===== config.mk =====
export PLATFORM = asap7
export DESIGN_NAME = ice40_ws2812_strip_top
export DESIGN_NICKNAME = d
export VERILOG_FILES = /design/src/rtl/ice40_ws2812_strip_top.sv
export SDC_FILE = /design/constraint.sdc
export NUM_CORES = 1
export LEC_CHECK = 0
export ABC_CLOCK_PERIOD_IN_PS = 660
export BUFFER_PORTS_ARGS = -buffer_cell BUFx4_ASAP7_75t_R
export CAP_MARGIN = 40
export CORE_MARGIN = 0.5
export CORE_UTILIZATION = 66
export CORNER = TC
export CTS_CLUSTER_DIAMETER = 5
export DETAILED_ROUTE_END_ITERATION = 16
export HOLD_SLACK_MARGIN = 2.0
export PLACE_DENSITY = 0.86
export SETUP_SLACK_MARGIN = 20.0
export SLEW_MARGIN = 20
export SYNTH_ARGS = -nofsm -noshare
export SYNTH_HDL_FRONTEND = slang
export SYNTH_SLANG_ARGS = --single-unit

===== constraint.sdc =====
# times in ps, capacitances in fF
create_clock -name CLK -period 660 [get_ports CLK]
set_input_delay 66 -clock CLK [delete_from_list [all_inputs] [get_ports CLK]]
set_output_delay 66 -clock CLK [all_outputs]
set_load 1 [all_outputs]

===== src/rtl/ice40_ws2812_strip_top.sv =====
// iCE40 top level: streams a 216-byte G,R,B frame buffer to a WS2812 strip, MSB first, with a
// latch gap between frames. Define STRIP_INVERT_EN when driving through an inverting level shifter.
module ice40_ws2812_strip_top #(
   parameter int NUM_LEDS  = 72,
   parameter int BIT_CYC   = 20,
   parameter int T0H_CYC   = 6,
   parameter int T1H_CYC   = 13,
   parameter int LATCH_CYC = 1000
) (
   input  logic CLK,
   input  logic RST_N,
   output logic PIN_1,
   output logic USBPU
);

   localparam int NUM_BYTES = NUM_LEDS * 3;

   localparam logic [1:0] S_LATCH = 2'd0;
   localparam logic [1:0] S_FETCH = 2'd1;
   localparam logic [1:0] S_BIT   = 2'd2;

   localparam logic [4:0]  BIT_LAST   = 5'(BIT_CYC - 1);
   localparam logic [4:0]  T0H        = 5'(T0H_CYC);
   localparam logic [4:0]  T1H        = 5'(T1H_CYC);
   localparam logic [7:0]  BYTE_LAST  = 8'(NUM_BYTES - 1);
   localparam logic [10:0] LATCH_LAST = 11'(LATCH_CYC - 1);

`ifdef STRIP_INVERT_EN
   localparam logic IDLE_LVL = 1'b1;
`else
   localparam logic IDLE_LVL = 1'b0;
`endif

   // Frame buffer; filled externally, never cleared by reset.
   logic [7:0]  mem [0:NUM_BYTES-1];

   logic [1:0]  state_q,     state_d;
   logic [10:0] latch_cnt_q, latch_cnt_d;
   logic [7:0]  byte_idx_q,  byte_idx_d;
   logic [2:0]  bit_idx_q,   bit_idx_d;
   logic [4:0]  bit_cnt_q,   bit_cnt_d;
   logic [7:0]  shift_q;
   logic        pin_q,       pin_d;
   logic        load_s;
   logic        shift_en_s;
   logic        wave_s;
   logic [7:0]  rd_addr_s;

   // Next-state logic: latch gap, first-byte fetch, then contiguous bit slots with byte prefetch.
   always_comb begin
      state_d     = state_q;
      latch_cnt_d = latch_cnt_q;
      byte_idx_d  = byte_idx_q;
      bit_idx_d   = bit_idx_q;
      bit_cnt_d   = bit_cnt_q;
      load_s      = 1'b0;
      shift_en_s  = 1'b0;
      rd_addr_s   = byte_idx_q;
      case (state_q)
         S_LATCH: begin
            if (latch_cnt_q == LATCH_LAST) begin
               state_d     = S_FETCH;
               latch_cnt_d = 11'd0;
            end else begin
               latch_cnt_d = latch_cnt_q + 11'd1;
            end
         end
         S_FETCH: begin
            state_d   = S_BIT;
            load_s    = 1'b1;
            bit_cnt_d = 5'd0;
            bit_idx_d = 3'd7;
         end
         S_BIT: begin
            if (bit_cnt_q != BIT_LAST) begin
               bit_cnt_d = bit_cnt_q + 5'd1;
            end else begin
               bit_cnt_d = 5'd0;
               if (bit_idx_q != 3'd0) begin
                  bit_idx_d  = bit_idx_q - 3'd1;
                  shift_en_s = 1'b1;
               end else if (byte_idx_q == BYTE_LAST) begin
                  state_d     = S_LATCH;
                  latch_cnt_d = 11'd0;
                  byte_idx_d  = 8'd0;
                  bit_idx_d   = 3'd7;
               end else begin
                  // Next byte is read at the slot boundary so no idle cycle appears between bytes.
                  byte_idx_d = byte_idx_q + 8'd1;
                  rd_addr_s  = byte_idx_q + 8'd1;
                  bit_idx_d  = 3'd7;
                  load_s     = 1'b1;
               end
            end
         end
         default: begin
            state_d     = S_LATCH;
            latch_cnt_d = 11'd0;
            byte_idx_d  = 8'd0;
            bit_idx_d   = 3'd7;
            bit_cnt_d   = 5'd0;
         end
      endcase

      // Output level for the coming cycle; a new slot always starts high, whatever its bit.
      if (state_d != S_BIT) begin
         wave_s = 1'b0;
      end else if (bit_cnt_d == 5'd0) begin
         wave_s = 1'b1;
      end else if (shift_q[7]) begin
         wave_s = (bit_cnt_d < T1H);
      end else begin
         wave_s = (bit_cnt_d < T0H);
      end
      pin_d = wave_s ^ IDLE_LVL;
   end

   // Control state and registered strip output.
   always_ff @(posedge CLK or negedge RST_N) begin
      if (!RST_N) begin
         state_q     <= S_LATCH;
         latch_cnt_q <= 11'd0;
         byte_idx_q  <= 8'd0;
         bit_idx_q   <= 3'd7;
         bit_cnt_q   <= 5'd0;
         pin_q       <= IDLE_LVL;
      end else begin
         state_q     <= state_d;
         latch_cnt_q <= latch_cnt_d;
         byte_idx_q  <= byte_idx_d;
         bit_idx_q   <= bit_idx_d;
         bit_cnt_q   <= bit_cnt_d;
         pin_q       <= pin_d;
      end
   end

   // Synchronous frame-memory read straight into the shift register; current bit is shift_q[7].
   always_ff @(posedge CLK or negedge RST_N) begin
      if (!RST_N) begin
         shift_q <= 8'h00;
      end else if (load_s) begin
         shift_q <= mem[rd_addr_s];
      end else if (shift_en_s) begin
         shift_q <= {shift_q[6:0], 1'b0};
      end else begin
         shift_q <= shift_q;
      end
   end

   assign PIN_1 = pin_q;
   assign USBPU = 1'b0;

endmodule


==> results.toml, run 1 <==
[critical_path]
cpMostUsedCell = "AND2x2"
arrival_ps = 414
reg2reg_depth = 6
path_depth = 6
critPathLaunch = "state_q[0]"
critical-path-top-delay-family = "simple AND/OR/NAND/NOR gates"
cp_num_buf_inv = 1
r2r_slack_ps = 279
r2r-start = "state_q[0]"
path_cells = "INVx1 -> AND2x2 -> OR5x1 -> OR3x1 -> XNOR2x2 -> AND2x2"
cp_max_fo = 20
crit_end = "latch_cnt_q[10]"
startpoint_type = "flip-flop"
cp-end-kind = "flip-flop"
max_stage_delay_ps = 126
worst-setup-path-type = "flip-flop to flip-flop"
required_ps = 693
slowest_stage = "DFFASRHQNx1"
reg2reg_to = "latch_cnt_q[10]"

[synth]
yosysWarnings = 2
synth_seq_area_share_pct = 46.2
synth_top_cell_by_area = "DFFASRHQNx1"
ys_seq_elements = 30
synth_top_area_share_pct = 46.2
synthesis.area_um2 = 24.6
ys_types = 31
syn_inst = 171
async_reset_ff_share_pct = 100
syn_area_per_cell_um2 = 0.144
yosys-top-cells-area = "DFFASRHQNx1 46%, OR3x1 3.9%, OAI21x1 3.8%"
ys.flop_type = "DFFASRHQNx1"

[clocking]
cts_tree = "built"
cts_buffers = 5
h-tree-depth = 2
cts_root_buf = "BUFx2"
cts.sink_count = 30
cts.clk_slew.worst_paths_ps = 26
hold_buffers = 0
clk_path_buf_depth = 2
clk_latency_ps = 49
cts_setup_buffers = 0
ctsResizeCount = 0

[timing]
hold_viol_final = 0
setup_viol = 0
max_freq_mhz = 2620
fin_setup_tns_ps = 0
finalClockSkew_ps = 4.02
worstMarginPinSlew_ps = 155
period_minus_slack_ps = 381
slew_headroom_pct = 51.4
setup_slack_ps = 279
min_period_over_period_pct = 57.7
grt_setup_unrepaired = "false"
finalMaxSlewViolations = 0
whs_ps = 22.8

[cells_and_area]
antenna_cells = 0
final_core_util_pct = 75.7
area_delta_synth_final_pct = 10.5
finalInstanceArea_um2 = 27.2
drive_gt1_share_pct = 22.4
final_cell_count_no_fill = 245
layout.nets = 203

[placed_design]
finalWeightedCongestion = 0.516
port-buffer-count = 2
dpl.cell_count = 238
placedInstanceArea_um2 = 26.7
place_hpwl_um = 271
pre_cts_ws_ps = 288

[drt]
wl_per_cell_um = 1.48
vias = 1624
wirelength_um = 363
drcViolationCount = 0
route.antenna.remaining_nets = 0
vias_per_cell = 6.63
dr.pass1.iters = 3
drtIter0Drc = 30

[global_route]
grt_pass1_wl_um = 625
grt_max_degree = 31
grt_util_all_layers_pct = 10.1
first_global_vias = 1425
gr-total-overflow = 0

[die]
fp.dieArea_um2 = 50.5
ios = 4
core.rowCount = 22
start_util_pct = 68.5
fp.dieH_um = 7.11
dieWidth_um = 7.11
core-area_um2 = 35.9

[job]
max_cap_violations = 0

[power_and_ir_drop]
p_leak_nw = 20.1
power_mw = 0.0596
power_density_nw_per_um2 = 2190
ir_drop_mv = 0.676

[min_path]
hold_path.class = "input pin to asynchronous set/reset pin"

[run_status]
outcome = "complete, no violations"
-- worst min path at each step --
stage / cells past startpoint / slack, ps / start / endpoint
after floorplan: 0 / 39 / RST_N / bit_idx_q[0]
after global placement: 1 / 60 / byte_idx_q[7] / byte_idx_q[7]
after detailed placement: 1 / 61 / byte_idx_q[7] / byte_idx_q[7]
after CTS: 1 / 24 / RST_N / latch_cnt_q[9]
after global routing: 1 / 21 / RST_N / latch_cnt_q[7]
final: 1 / 23 / RST_N / latch_cnt_q[7]
-- cell type report --
cell class | count | area (um^2)
well taps | 44 | 1.28
fillers | 173 | 8.72
inverters | 22 | 0.977
tie cells | 31 | 1.36
flip-flops and latches | 30 | 11.4
multi-input cells | 109 | 11.5
repair buffers | 2 | 0.204
clock buffers | 7 | 0.510
-- worst register-to-register path, delay by kind of cell (launching register included) --
family                 cells  stage delay [ps]
XOR/XNOR                   1               30
flip-flops                 1              126
AND/OR/NAND/NOR            4              153
buffers and inverters      1               57
-- cells by family (layout without fill, tap and decap cells) --
| group | Yosys count | count (layout) | synth area share (%) |
|---|---|---|---|
| AND/OR/NAND/NOR | 68 | 68 | 26.8 |
| flip-flops | 30 | 30 | 46.2 |
| buffers and inverters | 30 | 31 | 6.69 |
| XOR/XNOR | 8 | 8 | 5.21 |
| AO/OA/AOI/OAI | 33 | 33 | 14.7 |
| other | 2 | 31 | 0.355 |
-- cell usage in the layout, fill, tap and decap left out, drive strengths merged, types with 3 or more instances in the layout --
| master | n |
|---|---|
| XOR2 | 3 |
| AND2 | 7 |
| AO21 | 10 |
| OR4 | 6 |
| OAI21 | 8 |
| XNOR2 | 5 |
| NAND2 | 11 |
| DFFASRHQN | 30 |
| TIEHI | 30 |
| AND3 | 8 |
| OR5 | 8 |
| OA211 | 6 |
| BUF | 9 |
| NOR2 | 4 |
| OR2 | 7 |
| OA21 | 4 |
| OR3 | 11 |
| INV | 22 |
-- sequential cells by signal, summed over array words and instances, names as in the netlist --
name and flops:
byte_idx_q 8, state_q 2, bit_cnt_q 5, bit_idx_q 3, PIN_1 1, latch_cnt_q 11
-- where the power goes --
group / switching, mW / internal, mW
registers: 0 / 0.0305
logic: 0.00226 / 0.000150
clock network: 0.0160 / 0.0106
-- synthesized netlist by cell type, types with 4 or more instances --
cell type / count
OR5x1: 8
AND2x2: 7
AO21x1: 9
OR3x1: 11
OA21x2: 4
OR4x1: 6
OR2x2: 7
NAND2x1: 10
NOR2x1: 4
XNOR2x2: 5
INVx1: 21
AND3x1: 8
OAI21x1: 8
OA211x2: 6
DFFASRHQNx1: 30
BUFx2: 6
-- layer usage --
layer / routed length, um / GRT usage (%) / share of wire [%]
M7: 0 / 0 / 0
M6: 0 / 0 / 0
M5: 5 / 3.23 / 1.4
M4: 40 / 3.71 / 11
M3: 188 / 19.5 / 52
M2: 128 / 23.8 / 35
Note: power is estimated with default switching activity, not from simulation.
==> inputs of run 2 (changes only) <==
ABC_AREA = 1   (was default)
ABC_CLOCK_PERIOD_IN_PS = 360   (was 660)
CORE_UTILIZATION = 62   (was 66)
PLACE_DENSITY = 0.81   (was 0.86)
clock period = 360 ps   (was 660 ps; I/O delays follow)
==> results.toml, run 2 <==
[drt]
wl_per_cell_um = 1.45
vias = 1680
wirelength_um = 408
vias_per_cell = 5.96
route.antenna.remaining_nets = 0
drtIter0Drc = 11
dr.pass1.iters = 3
drcViolationCount = 0

[synth]
synth_top_area_share_pct = 40.8
synthesis.area_um2 = 27.8
yosysWarnings = 2
synthMostInstantiatedCell = "DFFASRHQNx1"
synthTopCellsByCount = "30 x DFFASRHQNx1, 27 x OAI21x1, 26 x INVx1, 20 x NOR2x1, 18 x NAND2x1"
synth_xor_area_share_pct = 4.03
async_reset_ff_share_pct = 100
ys_types = 26
ys_seq_elements = 30
ys.flop_type = "DFFASRHQNx1"
synth_compound_area_share_pct = 20.2
synth_seq_area_share_pct = 40.8
syn_area_per_cell_um2 = 0.141
yosys-top-cells-area = "DFFASRHQNx1 41%, OAI21x1 11%, NOR2x1 6.3%"
synth_fa_ha_area_share_pct = 0
synth_top_cell_by_area = "DFFASRHQNx1"
synth_comb_area_leader = "simple AND/OR/NAND/NOR gates"
syn_inst = 197
yosys.area_share.simple_pct = 28.3

[die]
core-area_um2 = 43.0
core.rowCount = 24
fp.dieH_um = 7.70
ios = 4
start_util_pct = 64.7
fp.dieArea_um2 = 59.3
dieWidth_um = 7.70

[timing]
setup_viol = 0
fin_setup_tns_ps = 0
finalMaxSlewViolations = 0
finalClockSkew_ps = 4.72
whs_ps = 9.65
slew_headroom_pct = 74.1
max_freq_mhz = 3380
hold_viol_final = 0
setup_slack_ps = 64.1
period_minus_slack_ps = 296
grt_setup_unrepaired = "false"
worstMarginPinSlew_ps = 82.8
min_period_over_period_pct = 82.2

[clocking]
cts_root_buf = "BUFx2"
cts_setup_buffers = 0
cts.sink_count = 30
clk_latency_ps = 51
cts_tree = "built"
h-tree-depth = 2
clk_path_buf_depth = 2
cts_buffers = 5
hold_buffers = 1
ctsResizeCount = 0
cts.clk_slew.worst_paths_ps = 29

[placed_design]
port-buffer-count = 2
pre_cts_ws_ps = 68.1
finalWeightedCongestion = 0.550
place_hpwl_um = 323

[min_path]
hold_path.class = "input pin to asynchronous set/reset pin"

[critical_path]
cp-end-kind = "flip-flop"
reg2reg_depth = 8
startpoint_type = "flip-flop"
required_ps = 394
worst-setup-path-type = "flip-flop to flip-flop"
r2r_slack_ps = 64
reg2reg_to = "byte_idx_q[5]"
cp_max_fo = 9
arrival_ps = 330
r2r-start = "state_q[1]"

[global_route]
grt_max_degree = 31
first_global_vias = 1612
gr-total-overflow = 0
grt_pass1_wl_um = 704
grt_util_all_layers_pct = 9.67

[cells_and_area]
reg.largest.list = "latch_cnt_q: 11 flops, byte_idx_q: 8 flops, bit_cnt_q: 5 flops"
antenna_cells = 0
nFillCells = 218
final_cell_mix = "30 x DFFASRHQNx1, 30 x TIEHIx1, 27 x OAI21x1, 26 x INVx1, 20 x NOR2x1"
seqCellArea_um2 = 11.4
largest_reg_flops = 11
top_register = "latch_cnt_q"
final_core_util_pct = 73.0
multi_input_area_um2 = 14.6
area_delta_synth_final_pct = 12.8
layout.nets = 235
drive_gt1_share_pct = 19.7

[power_and_ir_drop]
p_leak_nw = 24.3
power_density_nw_per_um2 = 4320
ir_drop_mv = 1.73

[job]
max_cap_violations = 0

[run_status]
outcome = "complete, no violations"
run 2: worst max-delay path, stage by stage (launching register included):
cell and delay (ps):
DFFASRHQNx1 79, INVx5 18, NAND2x2 20, INVx4 17
OAI21x1 30, NAND2x2 46, NOR2x2 31, OA21x2 29
NOR2x2 10
run 2: stage by stage:
step / power, mW / instances / area (um^2)
floorplan: 0.0603 / 226 / 29.1
global placement: 0.0623 / 273 / 30.4
detailed placement: 0.0623 / 273 / 30.4
CTS: 0.137 / 282 / 31.4
global route: 0.140 / 282 / 31.4
finish: 0.136 / 282 / 31.4
run 2: worst max-delay path by stage:
| stage | startpoint | endpoint | slack [ps] | cells after the start |
|---|---|---|---|---|
| 3_3_place_gp | byte_idx_q[0] | latch_cnt_q[8] | 74 | 6 |
| 3_5_place_dp | byte_idx_q[0] | latch_cnt_q[1] | 68 | 6 |
| 5_1_grt | state_q[1] | byte_idx_q[5] | 54 | 8 |
| 6_report | state_q[1] | byte_idx_q[5] | 64 | 8 |
| 2_1_floorplan | state_q[1] | latch_cnt_q[8] | 84 | 8 |
| 4_1_cts | state_q[1] | byte_idx_q[5] | 64 | 8 |
run 2: kinds of logic after synthesis:
family | after synthesis
AO/OA/AOI/OAI | 50
XOR/XNOR | 7
buffers and inverters | 33
flip-flops | 30
other | 2
AND/OR/NAND/NOR | 75
run 2: report_power, final:
part | switching (mW) | internal (mW)
Combinational | 0.00432 | 0.000413
Sequential | 0 | 0.0559
Clock | 0.0331 | 0.0418
Total | 0.0374 | 0.0981
run 2: per-layer routing:
layer,track usage [%],wire length (um),vias to the layer above
M6,0,0,0
M5,2.49,6,0
M7,0,0,-
M3,20.9,229,52
M4,2.44,23,9
M1,-,-,671
M2,20.8,149,948
run 2: area by class of cell:
class / instances / share of cell area, %
tie cells: 31 / 4.32
clock buffers: 8 / 2.83
inverters: 29 / 4.41
multi-input cells: 132 / 46.6
repair buffers: 4 / 1.16
flip-flops and latches: 30 / 36.2
well taps: 48 / 4.46
==> inputs of run 3 (changes only) <==
ABC_CLOCK_PERIOD_IN_PS = 260   (was 360)
CORE_UTILIZATION = 56   (was 62)
PLACE_DENSITY = 0.77   (was 0.81)
clock period = 260 ps   (was 360 ps; I/O delays follow)
==> results.toml, run 3 (same netlist as run 2, synthesis figures left out) <==
[run_status]
outcome = "complete, no violations"

[placed_design]
port-buffer-count = 2
place_hpwl_um = 336
pre_cts_ws_ps = 3.97
placedInstanceArea_um2 = 32.4
finalWeightedCongestion = 0.542

[cells_and_area]
final_common_cell = "BUFx3"
area_delta_synth_final_pct = 24.2
reg.largest.list = "latch_cnt_q: 11 flops, byte_idx_q: 8 flops, bit_cnt_q: 5 flops"
final_cell_mix = "31 x BUFx3, 30 x DFFASRHQNx1, 30 x TIEHIx1, 27 x OAI21x1, 25 x INVx1"
top_register = "latch_cnt_q"
layout.nets = 269
antenna_cells = 0
drive_gt1_share_pct = 32.0
largest_reg_flops = 11
finalInstanceArea_um2 = 34.6
nFillCells = 226

[die]
fp.dieArea_um2 = 64.8
core.rowCount = 25
start_util_pct = 59.2
ios = 4
core-area_um2 = 47.0
fp.dieH_um = 8.05
dieWidth_um = 8.05

[clocking]
cts.clk_slew.worst_paths_ps = 28
h-tree-depth = 2
clk_path_buf_depth = 2
cts_tree = "built"
cts_buffers = 5
clk_latency_ps = 49
cts_root_buf = "BUFx2"
cts.sink_count = 30

[drt]
wl_per_cell_um = 1.37
route.antenna.remaining_nets = 0
drcViolationCount = 0
wirelength_um = 434
drtIter0Drc = 22
vias = 1852
dr.pass1.iters = 3
vias_per_cell = 5.86

[global_route]
grt_pass1_wl_um = 741
first_global_vias = 1793
grt_max_degree = 25
grt_util_all_layers_pct = 8.97
gr-total-overflow = 0

[timing]
worstMarginPinSlew_ps = 64.5
period_minus_slack_ps = 248
grt_setup_unrepaired = "true"
slew_headroom_pct = 79.8
setup_viol = 0
finalClockSkew_ps = 4.61
setup_slack_ps = 11.7
max_freq_mhz = 4030
min_period_over_period_pct = 95.5
finalMaxSlewViolations = 0
hold_viol_final = 0

[critical_path]
startpoint_type = "flip-flop"
reg2reg_depth = 7
r2r-start = "state_q[1]"
reg2reg_to = "byte_idx_q[5]"
arrival_ps = 279
r2r_slack_ps = 12
cp-end-kind = "flip-flop"
worst-setup-path-type = "flip-flop to flip-flop"
required_ps = 291
cp_max_fo = 6

[power_and_ir_drop]
p_leak_nw = 31.5
power_density_nw_per_um2 = 4610
power_mw = 0.160
ir_drop_mv = 2.01

[min_path]
hold_path.class = "input pin to asynchronous set/reset pin"

[job]
max_cap_violations = 0
-- run 3: cell count changes in the layout (fill, tap and decap cells not counted), sizes merged --
cell / change
BUF: +32
-- run 3: area by class of cell --
type | instances | area [um^2] | area share, %
Timing Repair Buffer | 38 | 3.40 | 9.82
Tap cell | 50 | 1.46 | 4.21
Clock buffer | 6 | 0.539 | 1.56
Tie cell | 31 | 1.36 | 3.92
Inverter | 29 | 1.40 | 4.05
Sequential cell | 30 | 11.4 | 32.9
Multi-Input combinational cell | 132 | 15.1 | 43.6
-- run 3: worst max-delay path by stage --
stage / start / end / slack, ps
3_5_place_dp: state_q[1] / bit_idx_q[1] / 4
5_1_grt: state_q[1] / byte_idx_q[5] / 6
3_3_place_gp: state_q[1] / bit_idx_q[1] / 11
2_1_floorplan: state_q[1] / byte_idx_q[2] / -13
6_report: state_q[1] / byte_idx_q[5] / 12
4_1_cts: state_q[1] / byte_idx_q[5] / 15
-- run 3: per-stage QoR --
stage | TNS (ps) | util [%] | hold WS, ps | std cells
final | 0 | 73.6 | 11.5 | 316
after global routing | 0 | 73.6 | 10.4 | 316
after CTS | 0 | 73.1 | 13.2 | 314
after detailed placement | 0 | 69.0 | 43.1 | 295
after global placement | 0 | 69.0 | 42.7 | 295
after floorplan | -134 | - | -0.668 | 226
-- run 3: report_power, final --
part           internal [mW]  switching [mW]
Sequential            0.0775               0
Clock                 0.0325          0.0425
Combinational       0.000954         0.00605
-- run 3: timing repair --
item                                    in CTS  in global routing
gates cloned                                 0                  0
endpoints found under the setup margin      24                 22
hold endpoints to repair                    30                  0
setup buffers                               10                  2
hold buffers                                 3                  0
resized for setup                            4                  1
pin swaps                                    3                  7
-- run 3: per-layer routing --
metal / up-vias / GRT usage [%] / wire length (um)
M1: 736 / - / -
M6: 0 / 0 / 0
M4: 9 / 2.40 / 27
M2: 1041 / 18.9 / 158
M3: 66 / 19.9 / 244
M7: - / 0 / 0
M5: 0 / 1.99 / 4
-- run 3: critical path, stage by stage (launching register included) --
cell and delay [ps]:
DFFASRHQNx1 78, INVx5 14, NAND2x2 14, AO21x2 35, NAND2x2 27, NOR2x2 24, OA21x2 26, NOR2x2 10
